==> src/rtl/lr35902_pkg.sv <==
// Shared LR35902 bus constants and types for the OAM DMA engine.
// Latency: n/a (declarations only).
// Backpressure: n/a.
package lr35902_pkg;

    typedef enum logic [1:0] {
        IDLE  = 2'd0,
        START = 2'd1,
        XFER  = 2'd2
    } dma_state_t;

    localparam logic [15:0] DMA_REG_ADR   = 16'hFF46;
    localparam logic [15:0] OAM_BASE      = 16'hFE00;
    localparam int          OAM_LEN       = 160;
    localparam logic [15:0] HRAM_IO_BASE  = 16'hFF00;
    localparam logic [7:0]  DMA_ECHO_MASK = 8'hDF;

    // Source pages 0xE0-0xFF are echo RAM; fold them back onto WRAM 0xC0-0xDF.
    function automatic logic [7:0] dma_src_page(input logic [7:0] v);
        return (v >= 8'hE0) ? (v & DMA_ECHO_MASK) : v;
    endfunction

endpackage

==> src/rtl/lr35902_oam_dma.sv <==
// OAM DMA: a CPU write to REG_ADR copies LEN bytes from {src,8'h00} into OAM.
// Latency: write at clk T, first ce ends START, each later ce moves one byte.
// Backpressure: ce low freezes the engine; a register write restarts it at any time.
//
// Ports:
//   clk, reset            system clock, synchronous active-high reset
//   ce                    one-clk strobe per machine cycle, paces the transfer
//   cpu_adr/cpu_wr/cpu_din CPU bus write port (register decode happens here)
//   dma_reg               last value written to REG_ADR (readback)
//   dma_active, bus_dma   transfer pending/running, DMA owns the source bus
//   dma_adr, bus_data     source address and the byte returned for it
//   oam_adr/oam_wdata/oam_we OAM write port
//   cpu_block             current CPU access must be ignored (reads as 8'hFF)
module lr35902_oam_dma
    import lr35902_pkg::*;
#(
    parameter int          LEN     = OAM_LEN,
    parameter logic [15:0] REG_ADR = DMA_REG_ADR
) (
    input  logic        clk,
    input  logic        reset,
    input  logic        ce,
    input  logic [15:0] cpu_adr,
    input  logic        cpu_wr,
    input  logic [7:0]  cpu_din,
    output logic [7:0]  dma_reg,
    output logic        dma_active,
    output logic        bus_dma,
    output logic [15:0] dma_adr,
    input  logic [7:0]  bus_data,
    output logic [7:0]  oam_adr,
    output logic [7:0]  oam_wdata,
    output logic        oam_we,
    output logic        cpu_block
);

    // With LEN==256 this is 8'hFF, so the 8-bit index never wraps.
    localparam logic [7:0] LAST_IDX = 8'(LEN - 1);

    dma_state_t  state_q;
    logic [7:0]  idx_q;
    logic [7:0]  src_q;
    logic [7:0]  src_d;
    logic [7:0]  dma_reg_q;
    logic        reg_wr;
    logic        in_xfer;

    // Register decode is independent of ce so a write is never missed.
    assign reg_wr  = cpu_wr && (cpu_adr == REG_ADR);
    assign src_d   = dma_src_page(cpu_din);
    assign in_xfer = (state_q == XFER);

    always_ff @(posedge clk) begin
        if (reset) begin
            state_q   <= IDLE;
            idx_q     <= 8'h00;
            src_q     <= 8'h00;
            dma_reg_q <= 8'h00;
        end else if (reg_wr) begin
            // A write in any state (re)starts the transfer from byte 0.
            dma_reg_q <= cpu_din;
            src_q     <= src_d;
            idx_q     <= 8'h00;
            state_q   <= START;
        end else if (ce) begin
            unique case (state_q)
                START: begin
                    state_q <= XFER;
                    idx_q   <= 8'h00;
                end
                XFER: begin
                    if (idx_q == LAST_IDX) begin
                        state_q <= IDLE;
                        idx_q   <= 8'h00;
                    end else begin
                        idx_q <= idx_q + 8'd1;
                    end
                end
                default: ;
            endcase
        end
    end

    assign dma_reg    = dma_reg_q;
    assign dma_active = (state_q != IDLE);
    assign bus_dma    = in_xfer;
    assign dma_adr    = in_xfer ? {src_q, idx_q} : 16'h0000;
    assign oam_adr    = in_xfer ? idx_q : 8'h00;
    assign oam_wdata  = bus_data;
    // A coinciding register write wins: the byte is dropped and the restart taken.
    assign oam_we     = ce && in_xfer && !reg_wr;
    // I/O and HRAM stay reachable so the CPU can poll or restart the DMA.
    assign cpu_block  = in_xfer && (cpu_adr < HRAM_IO_BASE);

endmodule

==> config.mk <==
export PLATFORM = asap7
export DESIGN_NAME = lr35902_oam_dma
export DESIGN_NICKNAME = d
export VERILOG_FILES = /design/src/rtl/lr35902_pkg.sv /design/src/rtl/lr35902_oam_dma.sv
export SDC_FILE = /design/constraint.sdc
export NUM_CORES = 1
export LEC_CHECK = 0
export BUFFER_PORTS_ARGS = -buffer_cell BUFx4_ASAP7_75t_R
export CAP_MARGIN = 20
export CORE_MARGIN = 2
export CORE_UTILIZATION = 46
export CORNER = TC
export CTS_BUF_LIST = BUFx16f_ASAP7_75t_R
export DETAILED_ROUTE_END_ITERATION = 8
export GPL_ROUTABILITY_DRIVEN = 0
export GPL_TIMING_DRIVEN = 0
export PLACE_DENSITY = 0.81
export SETUP_SLACK_MARGIN = 30.0
export SLEW_MARGIN = 30
export SYNTH_ARGS = -nofsm -noshare
export SYNTH_HDL_FRONTEND = slang
export SYNTH_SLANG_ARGS = --single-unit
==> constraint.sdc <==
# times in ps, capacitances in fF
create_clock -name clk -period 265 [get_ports clk]
set_input_delay 26.5 -clock clk [delete_from_list [all_inputs] [get_ports clk]]
set_output_delay 26.5 -clock clk [all_outputs]
set_load 2 [all_outputs]
# Yosys cells after proc, flatten, opt, wreduce, memory -nomap -nowiden
# Cells that the tools add are included.
# word_totals
mem_bits_ro	0
elab_cells	36
output_inout_bits	44
latch_bits	0
memories	0
input_bits	36
mem_bits_rw	0
ff_bits	26
# classes
multipliers	0
bitwise_logic	0
n_lt_le_gt_ge	2
div_mod_pow	0
mux	9
reduce_logical	13
n_eq_ne	6
addsub	1
shifts	0
# ops
cell	count
16-bit == test (second input constant)	1
16-bit < comparator (second input constant)	1
16-bit 2-to-1 mux	1
8-bit 2-to-1 mux	2
8-bit case mux with 2 select lines	1
8-bit by 1-bit adder with 8-bit output (second input constant)	1
8-bit == test (second input constant)	1
8-bit >= comparator (second input constant)	1
6-bit 2-to-1 mux	1
3-bit AND reduction	2
2-bit nonzero test	3
1-bit logical AND	4
2-bit case mux with 2 select lines	1
3-bit by 2-bit inequality test with 1-bit output (second input constant)	1
3-bit nonzero test	1
2-bit by 1-bit == test with 1-bit output (second input constant)	1
2-bit == test (second input constant)	1
1-bit 2-to-1 mux	2
2-bit 2-to-1 mux	1
2-bit by 1-bit inequality test with 1-bit output (second input constant)	1
2-bit AND reduction	1
2-bit OR reduction	1
1-bit zero test	1

# Depth between registers and ports, before layout
# Gate-level depths: netlist (run 1).
# logic_depth
word_depth	5
ltp_mapped	5
mapped_depth_nobuf	4

# Worst setup path before layout (run 1)
# Ideal clock, no wire load.
# synth_path
path_kind	flip-flop to flip-flop
from	reg idx_q[3]
to	reg idx_q[5]
stages_incl_launch_ff	5
n_path_buf	0
setup_time_ps	20.5
period_less_slack_ps	242.3
arrival_ps	221.8
path_slack_ps	22.7
path_cell_list	DFFHQNx1 -> OR4x1 -> OR4x1 -> XNOR2x2 -> AND4x2
# synth_between
elab_chain_len	3
word_cells_on_any_way	4
classes_between	add/sub (1); eq/ne (1); mux (2)
# synth_rtl
item	line_no	rtl
from (decl)	lr35902_oam_dma.sv:41	logic [7:0] idx_q;
from (signal assigned)	lr35902_oam_dma.sv:76	idx_q <= idx_q + 8'd1;
8-bit by 1-bit adder with 8-bit output / 8-bit == test (equally long branches)	lr35902_oam_dma.sv:76, lr35902_oam_dma.sv:72	
8-bit 2-to-1 mux *	lr35902_oam_dma.sv:72	if (idx_q == LAST_IDX) begin
8-bit case mux with 2 select lines *	lr35902_oam_dma.sv:66	unique case (state_q)
# Mark *: on every way between the ends. The rest lies on a longest branch, timed or not.
# A chain may end at the register's enable or synchronous reset.

# Worst setup path after layout (run 1)
# layout_path
from	reg state_q[1]
to	reg idx_q[5]
# layout_between
elab_chain_len	3
word_cells_on_any_way	5
classes_between	eq/ne (2); mux (1); reduce/logical (2)
# layout_rtl
item	line_no	rtl
from (decl)	lr35902_oam_dma.sv:40	dma_state_t state_q;
from (signal assigned)	lr35902_oam_dma.sv:55	state_q <= IDLE;
from (signal assigned)	lr35902_oam_dma.sv:64	state_q <= START;
from (signal assigned)	lr35902_oam_dma.sv:68	state_q <= XFER;
2-bit == test / 2-bit by 1-bit == test with 1-bit output (equally long branches)	lr35902_oam_dma.sv:66	
2-bit nonzero test (no source line)	--	
2-bit AND reduction (no source line)	--	
# Several ways; a longest one is shown, not always the timed one.

==> results of run 1 <==
[worst max-delay path, delay by kind of cell (launching register included)]
family                    cells  cell delay [ps]
DFF                           1               59
and+or+nand+nor               2               78
buffers and inverters         1               25
xor gates and xnor gates      2               70
[cells in the mapped netlist]
master	number	share of area
AND2x2	3	0.014
AND3x1	20	0.092
AND4x1	3	0.016
AND4x2	3	0.018
AND5x1	12	0.074
AO21x1	3	0.014
AO21x2	8	0.043
AOI211x1	1	0.0092
AOI21x1	2	0.012
BUFx2	28	0.11
BUFx6f	1	0.0077
DFFHQNx1	19	0.29
INVx1	26	0.060
NAND2x1	3	0.014
NAND3x1	1	0.0084
NOR2x1	14	0.064
OA211x2	1	0.0061
OA21x2	8	0.043
OA31x2	1	0.012
OR2x2	3	0.014
OR3x1	4	0.018
OR4x1	3	0.016
OR5x1	2	0.012
XNOR2x2	3	0.025
XOR2x2	1	0.0084
[layout make-up]
cell class	instances	area, um2
Timing Repair Buffer	81	8.719
Fill cell	197	8.821
Tap cell	46	1.341
Buffer	29	2.654
Multi-Input combinational cell	99	10.34
Clock buffer	3	0.9623
Sequential cell	19	5.540
Inverter	26	1.152
Clock inverter	1	0.04374
[kinds of logic after synthesis]
| group | Yosys count |
|---|---|
| flops | 19 |
| buf+inv | 55 |
| compound gates | 24 |
| simple gates | 71 |
| xor+xnor | 4 |
[power by group]
part | switching, mW | internal, mW
Sequential | 0.000000314 | 0.0860
Clock | 0.0339 | 0.0790
Combinational | 0.00917 | 0.0151
[cells in the final DEF, fill, tap and decap left out, types with 3 or more instances in the layout]
| cell type | netlist | final |
|---|---|---|
| XNOR2x2 | 3 | 3 |
| DFFHQNx1 | 19 | 19 |
| OR2x2 | 3 | 3 |
| BUFx16f | 0 | 3 |
| AND4x2 | 3 | 3 |
| BUFx6f | 1 | 12 |
| BUFx4f | 0 | 11 |
| BUFx2 | 28 | 16 |
| OR3x1 | 4 | 4 |
| AND2x2 | 3 | 3 |
| INVx1 | 26 | 26 |
| AO21x1 | 3 | 3 |
| OR4x1 | 3 | 3 |
| BUFx3 | 0 | 16 |
| AND3x1 | 20 | 19 |
| AND5x1 | 12 | 12 |
| AO21x2 | 8 | 8 |
| NOR2x1 | 14 | 12 |
| OA21x2 | 8 | 8 |
| BUFx4 | 0 | 54 |
| AND4x1 | 3 | 3 |
[stage by stage]
stage	power [mW]	hold slack (ps)	cells
4_1_cts	0.2238	32.60	303
3_5_place_dp	0.1124	71.20	290
3_3_place_gp	0.1122	71.31	290
6_report	0.2233	33.89	304
2_1_floorplan	0.09619	42.16	173
5_1_grt	0.2268	35.11	304
[worst paths after layout]
path	end	slack, ps	cells past startpoint	startpoint
hold / removal	state_q[0]	34	3	ce
hold reg to reg	src_q[4]	76	2	src_q[4]
setup / recovery	idx_q[5]	20	5	state_q[1]
setup reg to reg	idx_q[5]	20	5	state_q[1]
[timing repair]
action / 4_1_cts / 5_1_grt
setup endpoints to repair: 31 / 26
pin swaps: 8 / 2
endpoints found under the hold margin: 0 / 0
setup buffers: 9 / 1
resized for setup: 41 / 7
[per-layer routing]
layer | GRT usage | vias up | wire length, um
M3 | 0.1278 | 140 | 258
M6 | 0 | 0 | 0
M7 | 0 | - | 0
M2 | 0.1169 | 889 | 191
M1 | - | 745 | -
M4 | 0.04475 | 39 | 88
M5 | 0.02528 | 0 | 30
==> run metrics, run 1 <==
status completed; Post-Syn Instances 173; largest family of logic cells by synthesized area simple AND/OR/NAND/NOR gates; Starting Density 0.4805; xor and xnor area share after synthesis 0.03374; Relative slew margins 0.8159; total track usage 0.06430; WS Path Type reg2reg; sequential share of the synthesized area 0.2914; Clock Skews 1.075 ps; CP peak stage delay slightly below 60 ps; I/O Pins 80; num rows 23; Setup WS pre-CTS 1.413 ps; CP Data Required Time around 290 ps; Via Count 1813; Synth Register Bits 19; synth unique cells 25; share of layout cells above drive strength 1 0.5775; RSZ-0062 raised after global routing true; syn_nets 209; TritonCTS clock tree done; Period Utilization, post-route 0.9231; hold_buf cts 0; gr ovfl total 0; clock sink count 19; Netlist Area Pre-Place 19.01 um2; CP Max Fanout 3; Clk Latency, worst-skew pair 36 ps; first-pass GRT wire length 910 um; Area after DPL 27.60 um2; H-tree lvl count 1; worst vdd ir 4157 uV; max_cap viols 0; Total Wirelength 569 um; CP max stage cell DFFHQNx1; fin crit period about 240 ps; Worst-Margin Slew 58.91 ps; fraction of the mapped netlist area in simple logic gates 0.3612; drt first pass iters 2; Post-Syn Area per Cell 0.1099 um2; placed wire-length estimate 455.2 um; Die Wd 10.43 um; IO buf count ~70; cts bufs inserted 3; compound-gate portion of the synthesized area 0.1388; DR WL/cell 1.872 um; final setup TNS 0 ps; Critical Path, Cell by Cell BUFx3 -> XNOR2x2 -> OR4x1 -> XNOR2x2 -> AND4x2; startpoint types register; clock-pin slew on the worst setup and hold paths 10 ps; Max Clk Rate 4088 MHz; post-layout util 0.7771; endpoints failing hold 0; antenna diode count 0; final setup fails 0; drt via density about 6; top flop regs idx_q x8, src_q x8, state_q x2; fin area 30.75 um2; Adder-Cell Fraction of Synth Area 0; Max Slew Vio Count 0; largest net degree at the start of global routing 11; worst min path class in2reg; DRT antenna net count 0; most used cell, CP XNOR2x2; CP endpoint kind register; area delta synth->final 61.74%; DRC viols 0; vias in the first global route ~1800; leakage 39.54 nW; Setup WS post-layout a little over 20 ps; Power per Cell Area around 7300 nW/um2; die area around 110 um2; die height 10.43 um; nets@finish 295; Clock Root Buffer BUFx16f; initial detailed-routing violation count 38; maximum clock path buffer count 2; YS warnings 1; Critical Path AT about 270 ps; core area 39.57 um2
No activity file was read; power rests on OpenSTA's default activity.
==> inputs of run 2 (changes only) <==
Settings changed: RECOVER_POWER set to 50.
==> run 2 against run 1 <==
Design area decreased by 0.38%. Largest power group unchanged. Core utilization decreased by 0.29 points. Sequential share of layout area increased by 0.069 points. Critical path depth increased by 1. Flip-flop and latch count unchanged. Power increased by 0.10%. Worst hold slack got worse by 0.45 ps. Count of clock-buffer cells in the layout unchanged. Via count increased by 0.50%.
==> run metrics, run 2 (same netlist as run 1, synthesis figures left out) <==
DRT antenna net count 0 (unchanged); area delta synth->final 61.12%; worst hold margin 33.45 ps (-0.4475 ps); CP Data Required Time 239 ps (-51 ps); Crit. Startpoint state_q[1]; Power per Cell Area 7297 nW/um2 (+0.48%); max_cap viols 0 (unchanged); Max Slew Vio Count 0 (unchanged); clock sink count 19 (unchanged); Critical Path AT 219 ps (-49 ps); startpoint types register; reg-to-reg endpoint idx_q[5]; nets@finish 295 (unchanged); top flop regs idx_q x8, src_q x8, state_q x2; Total Wirelength 573 um (+0.70%); placed wire-length estimate 455.2 um (unchanged); crit path capture oam_adr[0]; r2r setup slk 22 ps (about the same); fin crit period 245.9 ps (+1.329 ps); most frequent cells in the layout BUFx4 (55), INVx1 (27), BUFx2 (20); Worst-Margin Slew 59.70 ps (+0.7899 ps); first-pass GRT wire length 910 um (unchanged); drt first pass iters 2 (unchanged); num rows 23 (unchanged); IO buf count 71 (unchanged); Relative slew margins 0.8134 (-0.002468); gr ovfl total 0 (unchanged); status completed; I/O Pins 80 (unchanged); TritonCTS clock tree done; vias in the first global route 1843 (unchanged); antenna diode count 0 (unchanged); DR WL/cell 1.885 um (+0.70%); RSZ-0062 raised after global routing true; H-tree lvl count 1 (unchanged); die height 10.43 um (unchanged); Clock Skews 1.282 ps (+0.2062 ps); Via Count 1822 (+0.50%); largest net degree at the start of global routing 11 (unchanged); Die Wd 10.43 um (unchanged); total track usage 0.06430 (unchanged); WS Path Type reg2out; CP Max Fanout 8 (+5); commonest non-fill, non-tap cell in the layout BUFx4; endpoints failing hold 0 (unchanged); maximum clock path buffer count 2 (unchanged); Max Clk Rate 4066 MHz (-0.54%); leakage 39.04 nW (-1.3%); drt via density 5.993 (+0.50%); R2R depth 5 (unchanged); worst vdd ir 4170 uV (+0.32%); worst min path class in2reg; Starting Density 0.4805 (unchanged); final setup fails 0 (unchanged); Clk Latency, worst-skew pair 36 ps (about the same); DRC viols 0 (unchanged); final setup TNS 0 ps (unchanged); clock-pin slew on the worst setup and hold paths 10 ps (about the same); RR Startpoint state_q[1]; CP endpoint kind output pin; core area 39.57 um2 (unchanged); Clock Root Buffer BUFx16f; cts bufs inserted 3 (unchanged); die area 108.7 um2 (unchanged); Period Utilization, post-route 0.9281 (+0.005014); share of layout cells above drive strength 1 0.5736 (-0.003876); initial detailed-routing violation count 50 (+32%)
[run 2: metal layers]
metal  vias up  share of wire  track usage  routed length [um]
M1         745              -            -                   -
M2         896           0.34       0.1169                 194
M3         142           0.45       0.1278                 259
M4          39           0.15      0.04475                  88
M5           0          0.054      0.02528                  31
M6           0              0            0                   0
M7           -              0            0                   0
[run 2: where the power goes]
part	switching [mW]	internal, mW	total, mW
logic	0.00921	0.0151	0.0244
clock network	0.0341	0.0791	0.113
registers	0.000000309	0.0860	0.0860
[run 2: worst min-delay path by stage]
stage                     start         end  slack [ps]  cells past startpoint
after detailed placement     ce  state_q[0]          71                      3
after floorplan              ce  state_q[0]          42                      2
final                        ce  state_q[0]          33                      3
after global placement       ce  state_q[0]          71                      3
after CTS                    ce  state_q[0]          33                      3
after global routing         ce  state_q[0]          35                      3
[run 2: repair_timing]
| action | CTS | global route |
|---|---|---|
| hold buffers | 0 | 0 |
| gates resized for setup | 41 | 7 |
| endpoints found under the setup margin | 31 | 26 |
| setup buffers | 9 | 1 |
| gates cloned | 0 | 0 |
| pin swaps | 8 | 2 |
[run 2: metrics by stage]
step	power (mW)	cell area [um2]	setup WS, ps	utilization	instances
4_1_cts	0.2238	30.55	20.07	0.7719	303
6_report	0.2235	30.63	19.05	0.7741	304
3_3_place_gp	0.1122	27.60	1.821	0.6975	290
3_5_place_dp	0.1124	27.60	1.413	0.6975	290
2_1_floorplan	0.09619	19.01	25.34	-	173
5_1_grt	0.2268	30.63	12.79	0.7741	304
[run 2: cell type report]
class | count | area, um2
Multi-Input combinational cell | 99 | 10.34
Fill cell | 203 | 8.938
Timing Repair Buffer | 81 | 8.661
Sequential cell | 19 | 5.540
Buffer | 29 | 2.610
Tap cell | 46 | 1.341
Inverter | 26 | 1.137
Clock buffer | 3 | 0.9623
Clock inverter | 1 | 0.04374
[run 2: critical path: stages, from the launching register on]
cell	delay, ps
DFFHQNx1	55
INVx1	20
BUFx6f	25
BUFx12f	19
AND3x1	27
BUFx3	20
BUFx6f	15
==> inputs of run 3 (changes only) <==
Settings changed: ABC_AREA set to 1, CORE_UTILIZATION 46 to 47.
==> run 3 against run 2 <==
Critical path depth increased by 1. Highest routed layer unchanged. Core utilization increased by 5.4 points. First-iteration DRC count decreased by 48%. Final cell count increased by 2.0%. Clock power about the same. Register-to-register slack about the same. Non-clock buffer count increased by 3.
==> run metrics, run 3 <==
status completed; Via Count 1721 (-5.5%); share of layout cells above drive strength 1 0.5644 (-0.009249); fraction of the mapped netlist area in simple logic gates 0.4058 (+0.04456); clock sink count 19 (unchanged); initial detailed-routing violation count 26 (-48%); RSZ-0062 raised after global routing true; cell with the most instances after synthesis NOR2x1; DR WL/cell 1.690 um (-10%); CP peak stage delay 63 ps (+8 ps); commonest non-fill, non-tap cell in the layout BUFx4; die area 111.6 um2 (+2.7%); TritonCTS clock tree done; Total Wirelength 524 um (-8.6%); endpoints failing hold 0 (unchanged); leakage 42.09 nW (+7.8%); fill cell count 198 (-2.5%); Netlist Area Pre-Place 20.27 um2 (+6.6%); CP Data Required Time 239 ps (about the same); area delta synth->final 64.53%; Clock Skews 1.006 ps (-0.2754 ps); nets@finish 301 (+2.0%); drt via density 5.552 (-7.4%); total track usage 0.05629 (-0.008006); fin crit period 256.8 ps (+10.80 ps); CP endpoint kind output pin; drt first pass iters 2 (unchanged); H-tree lvl count 1 (unchanged); CP max stage cell DFFHQNx1; most frequent cells in the layout BUFx4 (51), BUFx6f (21), INVx1 (20); startpoint types register; dominant synthesized flop cell DFFHQNx1; vias in the first global route 1638 (-11%); core area 40.24 um2 (+1.7%); IO buf count 71 (unchanged); syn_nets 211 (+0.96%); Critical Path, Cell by Cell INVx4 -> NAND2x2 -> BUFx6f -> BUFx12f -> BUFx12f -> NOR2x2 -> BUFx6f; Synth async-reset ratio 0 (unchanged); reg-to-reg endpoint idx_q[2]; Post-Syn Instances 175 (+1.2%); synth unique cells 22 (-12%); die height 10.57 um (+1.3%); Starting Density 0.5036 (+0.02315); HP Start cpu_din[1]; WP buf/inv 5 (unchanged); Synth top cells by count NOR2x1 (27), BUFx2 (26), DFFHQNx1 (19), INVx1 (19), NAND2x1 (17); total power 0.2230 mW (-0.24%); DRC viols 0 (unchanged); WHS Path Cells 3 (unchanged); largest net degree at the start of global routing 11 (unchanged); Clock Root Buffer BUFx16f; sequential share of the synthesized area 0.2734 (-0.01803); r2r setup slk 22 ps (about the same); I/O Pins 80 (unchanged); worst vdd ir 3497 uV (-16%); xor and xnor area share after synthesis 0.007914 (-0.02583); final setup fails 0 (unchanged); hold_buf cts 0 (unchanged); Power per Cell Area 6688 nW/um2 (-8.4%); Synth area leader DFFHQNx1; largest family of logic cells by synthesized area simple AND/OR/NAND/NOR gates; Clk Latency, worst-skew pair 36 ps (about the same); antenna diode count 0 (unchanged); maximum clock path buffer count 2 (unchanged); CP Max Fanout 6 (-2); Post-Syn Area per Cell 0.1158 um2 (+5.4%); Synth Register Bits 19 (unchanged); Relative slew margins 0.7070 (-0.1065); Max Slew Vio Count 0 (unchanged); max_cap viols 0 (unchanged); gr ovfl total 0 (unchanged); worst min path class in2reg; Critical Path AT 230 ps (+11 ps); placed wire-length estimate 429.6 um (-5.6%); top flop regs idx_q x8, src_q x8, state_q x2; Crit. Startpoint state_q[1]; first-pass GRT wire length 809 um (-11%); top cell type's share of synthesized area 0.2734 (-0.01803); RR Startpoint state_q[1]; R2R depth 9 (+4); WS Path Type reg2out; cts bufs inserted 3 (unchanged); Adder-Cell Fraction of Synth Area 0 (unchanged); Period Utilization, post-route 0.9689 (+0.04076); largest cells by area after synthesis DFFHQNx1 (27%), NAND3x1 (12%), NOR2x1 (12%); compound-gate portion of the synthesized area 0.1496 (+0.01084); Die Wd 10.57 um (+1.3%); Max Clk Rate 3895 MHz (-4.2%); DRT antenna net count 0 (unchanged); CP delay by family, top buffers and inverters; num rows 23 (unchanged); YS warnings 1 (unchanged); final setup TNS 0 ps (unchanged); clock-pin slew on the worst setup and hold paths 10 ps (about the same); Worst-Margin Slew 93.78 ps (+34.07 ps); Worst Hold Path EP src_q[1]
run 3: cell type report:
type	count	area [um2]	share of cell area
multi-input combinational	105	12.06	0.3616
timing repair buffer	85	9.696	0.2908
sequential	19	5.584	0.1675
buffer	28	2.493	0.07477
tap	46	1.341	0.04023
inverter	23	1.166	0.03498
clock buffer	3	0.9623	0.02886
clock inverter	1	0.04374	0.001312
run 3: repair_timing:
action | CTS | global route
pin swaps | 2 | 0
gates resized for setup | 59 | 14
setup buffers | 9 | 5
cloned | 0 | 0
endpoints found under the setup margin | 30 | 32
run 3: cells by family (layout without fill, tap and decap cells):
kind of cell / count (synthesis) / in the layout
compound gates: 27 / 27
buf+inv: 51 / 140
simple gates: 77 / 77
xor+xnor: 1 / 1
flops: 19 / 19
run 3: per-stage QoR:
step                utilization  std cells  setup WS (ps)  area (um2)  hold slack, ps
finish                   0.8286        310          8.250       33.34           27.13
global route             0.8286        310          2.665       33.34           26.69
CTS                      0.8116        305          10.80       32.66           26.60
detailed placement       0.7178        292          5.706       28.88           51.95
global placement         0.7178        292          6.555       28.88           51.77
floorplan                     -        175          31.79       20.30           39.27
run 3: per-layer routing:
layer / global-route usage / wire (um) / vias to the layer above
M2: 0.09396 / 159 / 854
M1: - / - / 706
M3: 0.1130 / 259 / 123
M6: 0 / 0 / 0
M4: 0.04819 / 79 / 38
M7: 0 / 0 / -
M5: 0.02086 / 27 / 0
run 3: worst max-delay path by stage:
stage / endpoint / slack, ps / cells past startpoint
6_report: dma_adr[11] / 8 / 7
5_1_grt: oam_adr[1] / 3 / 7
4_1_cts: dma_adr[14] / 11 / 7
3_5_place_dp: oam_adr[1] / 6 / 7
3_3_place_gp: oam_adr[0] / 7 / 7
2_1_floorplan: oam_adr[4] / 32 / 6
run 3: power by group:
group          leakage (nW)  switching, mW  internal [mW]
clock network          1.56         0.0340         0.0791
logic                  36.2        0.00904         0.0148
registers              4.31    0.000000419         0.0860
run 3: worst register-to-register path, stage delays in order (launching register included):
cell,delay [ps]
DFFHQNx1,63
INVx4,16
NAND2x2,15
BUFx6f,23
BUFx3,20
NOR2x2,10
BUFx6f,22
INVx4,11
OA21x2,24
AND3x1,25
